<file path="src/rtl/pixel_window_buffer.sv">
// 3x3 sliding-window generator over a raster pixel stream using two line buffers.
// Optional macro PIXEL_WINDOW_FRAME_CNT_EN adds a 16-bit completed-frame counter output.
module pixel_window_buffer #(
    parameter int IMG_W = 8,
    parameter int IMG_H = 8,
    parameter int PIX_W = 8
) (
    input  logic                     clk,
    input  logic                     rst_n,
    input  logic                     sof,
    input  logic                     in_valid,
    input  logic [PIX_W-1:0]         in_pixel,
    output logic                     out_valid,
    output logic [9*PIX_W-1:0]       out_window,
    output logic [$clog2(IMG_H)-1:0] out_row,
    output logic [$clog2(IMG_W)-1:0] out_col,
    output logic                     frame_done
`ifdef PIXEL_WINDOW_FRAME_CNT_EN
    ,
    output logic [15:0]              frame_cnt
`endif
);

    localparam int CW = $clog2(IMG_W);
    localparam int RW = $clog2(IMG_H);
    localparam logic [CW-1:0] COL_LAST = CW'(IMG_W - 1);
    localparam logic [RW-1:0] ROW_LAST = RW'(IMG_H - 1);

    logic [CW-1:0]      r_col;
    logic [RW-1:0]      r_row;
    logic [CW-1:0]      w_col;
    logic [RW-1:0]      w_row;
    logic               w_emit;
    logic               w_last;
    logic [PIX_W-1:0]   w_top;
    logic [PIX_W-1:0]   w_mid;
    logic [9*PIX_W-1:0] w_win_next;

    logic [PIX_W-1:0]   r_lb1 [0:IMG_W-1];
    logic [PIX_W-1:0]   r_lb2 [0:IMG_W-1];
    logic [PIX_W-1:0]   r_win [0:2][0:2];

    // A qualified sof forces the current pixel to (0,0), aborting any frame in flight.
    always_comb begin
        w_col  = (sof && in_valid) ? '0 : r_col;
        w_row  = (sof && in_valid) ? '0 : r_row;
        w_top  = r_lb2[w_col];
        w_mid  = r_lb1[w_col];
        w_emit = in_valid && (w_row >= RW'(2)) && (w_col >= CW'(2));
        w_last = (w_row == ROW_LAST) && (w_col == COL_LAST);
    end

    always_comb begin
        w_win_next = '0;
        for (int r = 0; r < 3; r++) begin
            for (int c = 0; c < 2; c++) begin
                w_win_next[(3*r+c)*PIX_W +: PIX_W] = r_win[r][c+1];
            end
        end
        w_win_next[2*PIX_W +: PIX_W] = w_top;
        w_win_next[5*PIX_W +: PIX_W] = w_mid;
        w_win_next[8*PIX_W +: PIX_W] = in_pixel;
    end

    always_ff @(posedge clk or negedge rst_n) begin
        if (!rst_n) begin
            r_col      <= '0;
            r_row      <= '0;
            out_valid  <= 1'b0;
            out_window <= '0;
            out_row    <= '0;
            out_col    <= '0;
            frame_done <= 1'b0;
        end else begin
            if (in_valid) begin
                if (w_col == COL_LAST) begin
                    r_col <= '0;
                    r_row <= (w_row == ROW_LAST) ? '0 : w_row + 1'b1;
                end else begin
                    r_col <= w_col + 1'b1;
                    r_row <= w_row;
                end
            end
            out_valid  <= w_emit;
            frame_done <= w_emit && w_last;
            if (w_emit) begin
                out_window <= w_win_next;
                out_row    <= w_row;
                out_col    <= w_col;
            end
        end
    end

    // Line buffers and shift array are pure storage and are never reset.
    always_ff @(posedge clk) begin
        if (in_valid) begin
            r_lb2[w_col] <= w_mid;
            r_lb1[w_col] <= in_pixel;
            for (int r = 0; r < 3; r++) begin
                for (int c = 0; c < 3; c++) begin
                    r_win[r][c] <= w_win_next[(3*r+c)*PIX_W +: PIX_W];
                end
            end
        end
    end

`ifdef PIXEL_WINDOW_FRAME_CNT_EN
    always_ff @(posedge clk or negedge rst_n) begin
        if (!rst_n) begin
            frame_cnt <= '0;
        end else if (frame_done) begin
            frame_cnt <= frame_cnt + 16'd1;
        end
    end
`endif

endmodule

</file>
<file path="config.mk">
export PLATFORM = asap7
export DESIGN_NAME = pixel_window_buffer
export DESIGN_NICKNAME = d
export VERILOG_FILES = /design/src/rtl/pixel_window_buffer.sv
export SDC_FILE = /design/constraint.sdc
export NUM_CORES = 1
export LEC_CHECK = 0
export ABC_AREA = 0
export BUFFER_PORTS_ARGS = -buffer_cell BUFx2_ASAP7_75t_R
export CAP_MARGIN = 15
export CORE_AREA = 1 1 19.3 19.5
export CORNER = BC
export DETAILED_ROUTE_END_ITERATION = 12
export DIE_AREA = 0 0 20.3 20.5
export PLACE_DENSITY = 0.73
export REMOVE_ABC_BUFFERS = 1
export SLEW_MARGIN = 10
export SYNTH_ARGS = -nofsm -noshare
export SYNTH_HDL_FRONTEND = slang
export SYNTH_SLANG_ARGS = --single-unit
</file>
<file path="constraint.sdc">
# times in ps, capacitances in fF
create_clock -name clk -period 240 [get_ports clk]
set_input_delay 24 -clock clk [delete_from_list [all_inputs] [get_ports clk]]
set_output_delay 24 -clock clk [all_outputs]
set_load 10 [all_outputs]
</file>
* Yosys cells after proc, flatten, opt, wreduce, memory -nomap -nowiden
Memory sizes are Yosys's and may differ from the RTL's.
Cells that the tools add are included.
** Storage, ports and cells
- Register bits after elaboration :: 86
- Bits in writable memories :: 200
- Input bits :: 12
- Word-level logic and storage cells :: 28
- Memories :: 3
** Cells by class
- $add $sub $neg :: 2
- Magnitude comparators :: 2
- Equal/unequal tests :: 2
- Muxes and demuxes :: 7
- Reductions and logical operators :: 5
** Memory list
- r_win :: words 3, bits a word 24, read ports 3, clocked after memory_dff 0, wr ports 3, RTL line 41 : logic [PIX_W-1:0] r_win [0:2][0:2];
- r_lb1 :: words 8, bits a word 8, read ports 1, clocked after memory_dff 0, wr ports 1, RTL line 39 : logic [PIX_W-1:0] r_lb1 [0:IMG_W-1];
- r_lb2 :: words 8, bits a word 8, read ports 1, clocked after memory_dff 0, wr ports 1, RTL line 40 : logic [PIX_W-1:0] r_lb2 [0:IMG_W-1];
** Operators with widths (count)
- two-way mux 3 bit :: 5
- adder 3 x 1 -> 3 bit (second input constant) :: 2
- == test 3 bit (second input constant) :: 2
- greater-or-equal comparator 3 x 2 -> 1 bit (second input constant) :: 2
- logical AND 1 bit :: 5
- two-way mux 1 bit :: 2

* Longest topological paths before layout
Gate-level depths: netlist (run 1).
- Depth in word-level cells :: 6
- Mapped depth :: 8

* Least setup slack after synthesis (run 1)
Ideal clock, no wire load.
- Path kind :: reg2reg
- Start :: register r_col[1]
- End :: register out_window[0]
- Library setup time :: 14.8 ps
- Data arrival time :: 192.8 ps
- Data required time :: 225.2 ps
- Slack :: 32.4 ps
- Cell stages (with the launch flop) :: 9
- Path through :: DFFASRHQNx1 -> BUFx3 -> AO22x1 -> OR3x1 -> AO21x1 -> INVx2 -> BUFx3 -> BUFx3 -> OA21x2
** On the way
- Cells in the longest elaborated chain, start to end :: 3
** Ends and longest elaborated chain
- from (decl) :: RTL line 29 : logic [CW-1:0] r_col;
- from (signal assigned) :: RTL line 80 : r_col <= w_col + 1'b1;
- two-way mux 3 bit :: RTL line 45 : w_col = (sof && in_valid) ? '0 : r_col;
- greater-or-equal comparator 3 x 2 -> 1 bit :: RTL line 49 : w_emit = in_valid && (w_row >= RW'(2)) && (w_col >= CW'(2));
- logical AND 1 bit :: RTL line 49
- to (signal assigned) :: RTL line 87 : out_window <= w_win_next;
- to (decl) :: RTL line 14 : output logic [9*PIX_W-1:0] out_window,
Every way passes these cells.
A chain may end at the register's enable or synchronous reset.

* Worst setup path in the final report (run 1)
- Start :: register r_col[0]
- End :: memory r_lb2[5][5]
** On the way
- Cells in the longest elaborated chain, start to end :: 2
** Ends and longest elaborated chain (RTL line)
- two-way mux 3 bit (*) :: 45
- memory (8 x 8 bit)
- to (decl) :: 40
Mark *: on every way between the ends. The rest lies on a longest branch, timed or not.

==> results.json, run 1 <==
{
  "status": "finished clean",
  "cts_tree": "built",
  "setup-tns-final_ps": 0,
  "synth.top_cell.area_share_pct": 31.3,
  "final_cell_mix": "176 x DFFHQNx1, 170 x NAND2x1, 143 x BUFx2",
  "cap_violations": 0,
  "crit_chain": "BUFx6f > AOI21x1 > BUFx3 > NAND2x1 > OR3x1 > NAND2x1 > OA21x2",
  "io_buffers": 91,
  "drive_gt1_share_pct": 32.7,
  "numCtsBuffers": 29,
  "pwr-share-clk_pct": 15.5,
  "gr-usage-all-layers_pct": 9.20,
  "synth_cells": 1170,
  "avgRoutedWirePerCell_um": 2.06,
  "rsz0062_at_grt": "false",
  "ys_seq_elements": 262,
  "seqPwrFrac_pct": 42.8,
  "slew_headroom_pct": 57.3,
  "p_int_mw": 5.03,
  "m3WireLength_mm": 1.49,
  "p_leak_nw": 103,
  "ys_types": 32,
  "crit_path_max_fanout": 25,
  "arrival_ps": 301,
  "antennaDiodeCount": 0,
  "fin_crit_ps": 237,
  "synth.largest_area_cell": "DFFHQNx1",
  "grt_pass1_wl_mm": 5.01,
  "yosys_warnings": 1,
  "fin_util_pct": 55.8,
  "fin_crit_sh_pct": 98.6,
  "syn_avg_cell_area_um2": 0.140,
  "fmax_mhz": 4230,
  "setup_ws_ps": 3.47,
  "swShare_pct": 37.2,
  "top_layer": "M5",
  "pre_cts_ws_ps": 7.54,
  "cts_setup_buffers": 0,
  "nFillCells": 1799,
  "setup_viol_count_final": 0,
  "m4_length_um": 304,
  "p_per_area_nw_per_um2": 42900,
  "start_util_pct": 49.0,
  "grt_pass1_vias": 9659,
  "vdd.ir_drop.worst_mv": 8.16,
  "final_nets": 1394,
  "clk_latency_ps": 75,
  "die_area_um2": 416,
  "holdWs_ps": 4.42,
  "slowest_delay_ps": 49,
  "path_class": "flop to flop",
  "final_hold_viol_count": 0,
  "drc": 0,
  "flow.area_growth_from_synthesis_pct": 13.8,
  "final_max_slew_viol_count": 0,
  "ant_nets": 0,
  "viasPerCell": 7.04,
  "end_kind": "flop",
  "cp_slowest_cell": "OR3x1",
  "drt_iter0_markers": 290,
  "start_kind": "flop",
  "critPathRequiredTime_ps": 304,
  "worst_pin_slew_ps": 137,
  "worstHoldPathType": "input pin to flop",
  "num_vias": 10800,
  "clock_path_buffers": 3,
  "yosysSeqAreaShare_pct": 51.1,
  "clock_sinks": 262,
  "final_common_cell": "DFFHQNx1",
  "pwr-share-comb_pct": 41.6,
  "crit_family": "simple AND/OR/NAND/NOR gates",
  "crit_top_cell": "NAND2x1",
  "p_sw_mw": 2.98,
  "overflow": 0,
  "hpwl_mm": 2.07,
  "clockRootBuffer": "BUFx4",
  "drt-total-wl_mm": 3.17,
  "io_pins": 92,
  "fin_skew_ps": 5.44,
  "die_x_um": 20.3,
  "synth_area_um2": 164,
  "path_buf_inv": 2,
  "synth.area.top_cells": "DFFHQNx1 31%, DFFASRHQNx1 20%, NAND2x1 9.1%",
  "grt_start_max_net_pins": 52,
  "wl_m2_mm": 1.29,
  "die_height_um": 20.5,
  "num_rows": 68,
  "firstDrtPassIters": 6,
  "gp_congestion": 0.580,
  "coreArea_um2": 335,
  "htreeDepth": 1,
  "clk_pin_slew_worst_paths_ps": 12
}
-- through the flow --
step / area (um^2) / instances / power [mW]
3_3_place_gp: 177 / 1448 / 6.78
3_5_place_dp: 177 / 1448 / 6.80
2_1_floorplan: 161 / 1170 / 6.22
4_1_cts: 187 / 1541 / 8.04
5_1_grt: 187 / 1541 / 8.25
6_report: 187 / 1541 / 8.01
-- worst min-delay path, cell delays in order --
cell    delay, ps
BUFx2          11
BUFx2          12
BUFx2          15
AND2x2         16
AO21x1         12
-- metal layers --
metal | GRT usage [%] | vias up
M1 | - | 4166
M5 | 1.85 | 0
M2 | 23.3 | 6002
M7 | 0 | -
M3 | 18.1 | 580
M6 | 0 | 0
M4 | 1.71 | 98
-- final timing paths --
check / startpoint / end / slack, ps / cells after the start
setup / recovery: r_col[0] / r_lb2[5][5] / 3 / 7
hold / removal: in_pixel[4] / out_window[68] / 4 / 5
setup reg to reg: r_col[0] / r_lb2[5][5] / 3 / 7
hold reg to reg: r_win[2][9] / r_win[2][9] / 38 / 1
max in group asynchronous: rst_n / out_window[19] / 157 / 7
min in group asynchronous: rst_n / out_window[28] / 10 / 6
-- timing repair --
action,4_1_cts,5_1_grt
gates resized for setup,0,0
hold buffers,39,0
endpoints found under the hold margin,169,0
-- power groups by stage --
stage,Clock [mW],Combinational (mW),Sequential (mW)
detailed placement,0,3.32,3.48
finish,1.24,3.34,3.43
CTS,1.25,3.35,3.44
global route,1.31,3.47,3.47
floorplan,0,2.76,3.45
global placement,0,3.30,3.48
-- cells by family after synthesis --
group	share of synthesized area, %
buffers and inverters	6.94
other	0.0266
flip-flops	51.1
AND/OR/NAND/NOR	18.3
AO/OA/AOI/OAI	23.6
-- sequential cells by signal (all words and copies together) (netlist names) --
name and flops:
out_valid 1, r_win 48, frame_done 1, r_lb2 64, r_lb1 64, out_window 72
out_row 3, out_col 3, r_row 3, r_col 3
-- cell type report --
| type | instances | area, um^2 | share of cell area, % |
|---|---|---|---|
| Inverter | 106 | 4.68 | 2.50 |
| Timing Repair Buffer | 181 | 14.8 | 7.93 |
| Clock buffer | 50 | 6.69 | 3.58 |
| Clock inverter | 4 | 0.204 | 0.109 |
| Tie cell | 86 | 3.76 | 2.01 |
| Tap cell | 136 | 3.97 | 2.12 |
| Sequential cell | 262 | 83.9 | 44.9 |
| Multi-Input combinational cell | 716 | 68.8 | 36.8 |
-- cells in the mapped netlist, drive strengths merged --
library cell / count
AOI211: 4
AND4: 4
OR2: 6
OA211: 21
AO21: 142
OAI21: 8
OR4: 2
AOI21: 39
AO31: 2
AO22: 2
INV: 106
NOR2: 79
NAND2: 170
NOR3: 1
AO221: 6
AO32: 16
AOI221: 4
TIEHI: 1
OR5: 1
OA21: 130
BUF: 85
OAI22: 1
DFFHQN: 176
AND3: 11
AND2: 62
DFFASRHQN: 86
OR3: 5
No activity file was read; power rests on OpenSTA's default activity.
==> inputs of run 2 (changes only) <==
--- a/config.mk
+++ b/config.mk
@@ -13,6 +13,7 @@
 export DETAILED_ROUTE_END_ITERATION = 12
 export DIE_AREA = 0 0 20.3 20.5
 export PLACE_DENSITY = 0.73
+export RECOVER_POWER = 25
 export REMOVE_ABC_BUFFERS = 1
 export SLEW_MARGIN = 10
 export SYNTH_ARGS = -nofsm -noshare
==> run 2 against run 1 <==
Flip-flop and latch count unchanged. Worst setup slack improved by 0.089 ps. Cell area decreased by 0.10%. Maximum frequency about the same. First-iteration DRC count decreased by 2.1%. Cell count unchanged. Critical path type unchanged. Critical path depth unchanged. Highest routed layer unchanged. Core utilization decreased by 0.057 points. Power about the same. Global-route usage unchanged. Worst hold slack about the same. Routed wire length about the same.
==> results.json, run 2 (synthesis results as in run 1) <==
{
  "clock_path_buffers": 3,
  "fin_crit_ps": 236,
  "pwr-share-clk_pct": 15.5,
  "drive_gt1_share_pct": 32.6,
  "num_vias": 10800,
  "post_cts_resized": 0,
  "crit_chain": "BUFx6f > AOI21x1 > BUFx3 > NAND2x1 > OR3x1 > NAND2x1 > OA21x2",
  "final_max_slew_viol_count": 0,
  "flow.area_growth_from_synthesis_pct": 13.7,
  "cp_slowest_cell": "OR3x1",
  "grt_start_max_net_pins": 52,
  "io_buffers": 91,
  "final_common_cell": "DFFHQNx1",
  "clock_sinks": 262,
  "viasPerCell": 7.03,
  "status": "finished clean",
  "slowest_delay_ps": 49,
  "start_util_pct": 49.0,
  "min_path_cells": 5,
  "gp_congestion": 0.580,
  "slew_headroom_pct": 25.6,
  "top_regs": "out_window x72, r_lb1 x64, r_lb2 x64",
  "firstDrtPassIters": 4,
  "end_kind": "flop",
  "avgRoutedWirePerCell_um": 2.06,
  "antennaDiodeCount": 0,
  "crit_family": "simple AND/OR/NAND/NOR gates",
  "pwr-share-comb_pct": 41.6,
  "crit_path_max_fanout": 25,
  "regArea_um2": 83.9,
  "clockRootBuffer": "BUFx4",
  "final_cell_mix": "176 x DFFHQNx1, 170 x NAND2x1, 147 x BUFx2",
  "drt_iter0_markers": 284,
  "ant_nets": 0,
  "clk_latency_ps": 75,
  "num_rows": 68,
  "die_area_um2": 416,
  "htreeDepth": 1,
  "die_x_um": 20.3,
  "final_nets": 1394,
  "vdd.ir_drop.worst_mv": 8.16,
  "postCtsHoldBufs": 39,
  "final_hold_viol_count": 0,
  "multiInputGateArea_um2": 68.8,
  "nFillCells": 1801,
  "setup-tns-final_ps": 0,
  "cap_violations": 0,
  "setup_viol_count_final": 0,
  "rsz0062_at_grt": "false",
  "numCtsBuffers": 29,
  "min_from": "in_pixel[4]",
  "critPathRequiredTime_ps": 304,
  "fin_util_pct": 55.7,
  "p_leak_nw": 103,
  "worst_pin_slew_ps": 238,
  "p_total_mw": 8.01,
  "swShare_pct": 37.2,
  "crit_top_cell": "NAND2x1",
  "worst_r2r_endpoint": "r_lb2[5][5]",
  "worstReg2RegStart": "r_col[0]",
  "r2r_slack_ps": 4,
  "clk_pin_slew_worst_paths_ps": 12,
  "die_height_um": 20.5,
  "drc": 0,
  "fmax_mhz": 4230,
  "hpwl_mm": 2.07,
  "coreArea_um2": 335,
  "path_class": "flop to flop",
  "hold_end": "out_window[68]",
  "seqPwrFrac_pct": 42.8,
  "overflow": 0,
  "cts_tree": "built",
  "drt-total-wl_mm": 3.17,
  "gr-usage-all-layers_pct": 9.20,
  "cts_setup_buffers": 0,
  "grt_pass1_wl_mm": 5.01,
  "io_pins": 92,
  "fin_skew_ps": 5.45,
  "fin_crit_sh_pct": 98.5,
  "p_sw_mw": 2.98,
  "arrival_ps": 301,
  "p_per_area_nw_per_um2": 42900,
  "top_register": "out_window",
  "worstHoldPathType": "input pin to flop",
  "start_kind": "flop",
  "cp-startpoint": "r_col[0]",
  "grt_pass1_vias": 9659,
  "reg2regPathDepth": 7,
  "largest_reg_flops": 72,
  "path_buf_inv": 2,
  "p_int_mw": 5.03
}
run 2: cell count changes in the layout (fill, tap and decap cells not counted):
cell | before | now
INVx1 | 107 | 108
BUFx3 | 36 | 34
BUFx6f | 15 | 13
BUFx2 | 143 | 147
INVx2 | 1 | 0
run 2: how the worst max path moves through the flow:
stage                           endpoint  slack [ps]  cells after the start
after floorplan           out_window[64]        -283                      6
after global placement       r_lb2[0][1]           9                      7
after detailed placement     r_lb2[5][5]           8                      7
after CTS                    r_lb2[5][5]           8                      7
after global routing         r_lb2[5][0]           1                      7
final                        r_lb2[5][5]           4                      7
run 2: per-layer routing:
metal | global-route usage [%] | wire length, um | vias to the layer above
M4 | 1.71 | 298 | 98
M6 | 0 | 0 | 0
M3 | 18.1 | 1490 | 578
M1 | - | - | 4166
M2 | 23.3 | 1300 | 5997
M5 | 1.85 | 87 | 0
M7 | 0 | 0 | -
run 2: through the flow:
step,cell area (um^2),setup slack (ps),cells,hold WS [ps]
floorplan,161,-283,1170,7.10
global placement,177,9.27,1448,28.5
detailed placement,177,7.54,1448,28.5
CTS,187,8.34,1541,1.46
global route,187,0.958,1541,0.854
finish,187,3.56,1541,4.40
run 2: power groups by stage:
stage	Clock [mW]	Combinational (mW)	Sequential, mW
after CTS	1.25	3.35	3.44
final	1.24	3.34	3.43
after global routing	1.31	3.47	3.47
after global placement	0	3.30	3.48
after floorplan	0	2.76	3.45
after detailed placement	0	3.32	3.48
run 2: area by class of cell:
cell class,count,share of cell area (%)
Multi-Input combinational cell,716,36.9
Tie cell,86,2.01
Clock buffer,50,3.58
Sequential cell,262,45.0
Tap cell,136,2.12
Clock inverter,4,0.109
Timing Repair Buffer,181,7.84
Inverter,106,2.50
run 2: worst min-delay path, stage by stage:
cell    delay (ps)
BUFx2           11
BUFx2           12
BUFx2           15
AND2x2          16
AO21x1          12
==> inputs of run 3 (changes only) <==
--- a/config.mk
+++ b/config.mk
@@ -7,7 +7,7 @@
 export LEC_CHECK = 0
 export ABC_AREA = 0
 export BUFFER_PORTS_ARGS = -buffer_cell BUFx2_ASAP7_75t_R
-export CAP_MARGIN = 15
+export CAP_MARGIN = 20
 export CORE_AREA = 1 1 19.3 19.5
 export CORNER = BC
 export DETAILED_ROUTE_END_ITERATION = 12
==> constraint.sdc (replaced) <==
# times in ps, capacitances in fF
create_clock -name clk -period 280 [get_ports clk]
set_input_delay 28 -clock clk [delete_from_list [all_inputs] [get_ports clk]]
set_output_delay 28 -clock clk [all_outputs]
set_load 10 [all_outputs]
==> run 3 against run 2 <==
Cell area shrank 0.70%. First-iteration DRC count shrank 1.4%. Critical path type is now input pin to flop. Sequential share of layout area grew 0.32 points. Worst setup slack gained 22 ps. Core utilization shrank 0.39 points.
==> results.json, run 3 (synthesis results as in run 1) <==
{
  "status": "finished clean",
  "final_hold_viol_count": 0,
  "final_cell_count_no_fill": 1527,
  "p_int_mw": 4.32,
  "post_cts_resized": 0,
  "worstHoldPathType": "input pin to flop",
  "pwr-share-clk_pct": 15.9,
  "start_util_pct": 49.0,
  "regArea_um2": 83.9,
  "drt_iter0_markers": 280,
  "overflow": 0,
  "gr-usage-all-layers_pct": 9.15,
  "gp_congestion": 0.558,
  "m3WireLength_mm": 1.48,
  "worstReg2RegStart": "r_col[2]",
  "setup_viol_count_final": 0,
  "crit_chain": "BUFx2 > BUFx2 > INVx2 > BUFx2 > OR4x1 > NAND2x1 > OA21x2",
  "die_height_um": 20.5,
  "swShare_pct": 37.2,
  "start_kind": "input pin",
  "io_buffers": 91,
  "critPathRequiredTime_ps": 346,
  "min_path_cells": 5,
  "viasPerCell": 7.10,
  "slowest_delay_ps": 82,
  "min_from": "in_pixel[0]",
  "grt_pass1_wl_mm": 4.98,
  "drive_gt1_share_pct": 32.1,
  "p_per_area_nw_per_um2": 37100,
  "top_regs": "out_window x72, r_lb1 x64, r_lb2 x64",
  "fin_crit_sh_pct": 91.0,
  "cts_tree": "built",
  "coreArea_um2": 335,
  "top_register": "out_window",
  "reg2regPathDepth": 7,
  "crit_family": "buffers and inverters",
  "r2r_slack_ps": 31,
  "num_vias": 10800,
  "top_layer": "M5",
  "fin_crit_ps": 255,
  "p_leak_nw": 101,
  "pre_cts_ws_ps": 28.6,
  "slew_headroom_pct": 31.6,
  "final_max_slew_viol_count": 0,
  "hpwl_mm": 2.05,
  "worst_pin_slew_ps": 219,
  "numCtsBuffers": 29,
  "nFillCells": 1718,
  "cts_setup_buffers": 0,
  "final_common_cell": "DFFHQNx1",
  "worst_r2r_endpoint": "out_window[18]",
  "clock_sinks": 262,
  "die_area_um2": 416,
  "num_rows": 68,
  "drc": 0,
  "clockRootBuffer": "BUFx4",
  "arrival_ps": 321,
  "cap_violations": 0,
  "wl_m2_mm": 1.29,
  "path_class": "input pin to flop",
  "setup_ws_ps": 25.1,
  "vdd.ir_drop.worst_mv": 7.85,
  "multiInputGateArea_um2": 68.8,
  "dp_cells": 1437,
  "drt-total-wl_mm": 3.19,
  "rsz0062_at_grt": "false",
  "grt_start_max_net_pins": 52,
  "clk_latency_ps": 76,
  "seqPwrFrac_pct": 42.8,
  "stdcell_area_um2": 185,
  "io_pins": 92,
  "fin_skew_ps": 5.45,
  "fmax_mhz": 3920,
  "flow.area_growth_from_synthesis_pct": 12.9,
  "crit_path_max_fanout": 51,
  "antennaDiodeCount": 0,
  "cp_slowest_cell": "OR4x1",
  "placed_area_um2": 176,
  "firstDrtPassIters": 4,
  "m4_length_um": 320,
  "holdWs_ps": 5.71,
  "crit_cells": 7,
  "largest_reg_flops": 72,
  "p_sw_mw": 2.55,
  "crit_top_cell": "BUFx2",
  "hold_end": "out_window[64]",
  "avgRoutedWirePerCell_um": 2.09,
  "clock_path_buffers": 3,
  "final_nets": 1381,
  "end_kind": "flop",
  "ant_nets": 0,
  "final_cell_mix": "176 x DFFHQNx1, 170 x NAND2x1, 144 x BUFx2",
  "clk_pin_slew_worst_paths_ps": 12,
  "pwr-share-comb_pct": 41.3,
  "htreeDepth": 1,
  "path_buf_inv": 4,
  "die_x_um": 20.3,
  "postCtsHoldBufs": 33,
  "grt_pass1_vias": 9553
}
==> run 3: cell types whose count changed in the layout (fill, tap and decap cells not counted), sizes merged <==
cell  change
INV       -2
BUF      -12
==> run 3: cell type report <==
cell class                 count  area share, %
clock buffer                  51           3.76
clock inverter                 2         0.0629
inverter                     106           2.52
multi-input combinational    716           37.1
sequential                   262           45.3
tap                          136           2.14
tie                           86           2.03
timing repair buffer         168           7.08
==> run 3: metal layers <==
| layer | track usage, % | up-vias |
|---|---|---|
| M7 | 0 | - |
| M6 | 0 | 0 |
| M5 | 1.92 | 0 |
| M4 | 1.59 | 91 |
| M3 | 17.7 | 613 |
| M2 | 23.6 | 6006 |
| M1 | - | 4139 |
==> run 3: per-stage QoR <==
stage,total power [mW],util [%],setup TNS (ps)
2_1_floorplan,5.33,-,-25440
3_3_place_gp,5.79,52.5,0
3_5_place_dp,5.81,52.5,0
4_1_cts,6.89,55.3,0
5_1_grt,7.07,55.3,0
6_report,6.88,55.3,0
==> run 3: power by group through the flow <==
stage               Clock (mW)  Combinational (mW)  Sequential, mW
floorplan                    0                2.37            2.96
global placement             0                2.80            2.99
detailed placement           0                2.83            2.98
CTS                       1.10                2.85            2.94
global route              1.14                2.95            2.98
finish                    1.09                2.84            2.94
==> run 3: worst max path at each step <==
stage / start / end / slack (ps)
4_1_cts: r_col[2] / out_window[18] / 38
2_1_floorplan: in_valid / out_window[64] / -247
5_1_grt: in_valid / r_lb2[6][0] / 18
3_5_place_dp: in_valid / r_win[0][0] / 29
6_report: in_valid / r_lb2[6][1] / 25
3_3_place_gp: in_valid / r_win[0][6] / 29
==> run 3: worst min-delay path: stages <==
cell and delay, ps:
BUFx2 10, BUFx2 12, BUFx2 14, AND2x2 15, AO21x1 12
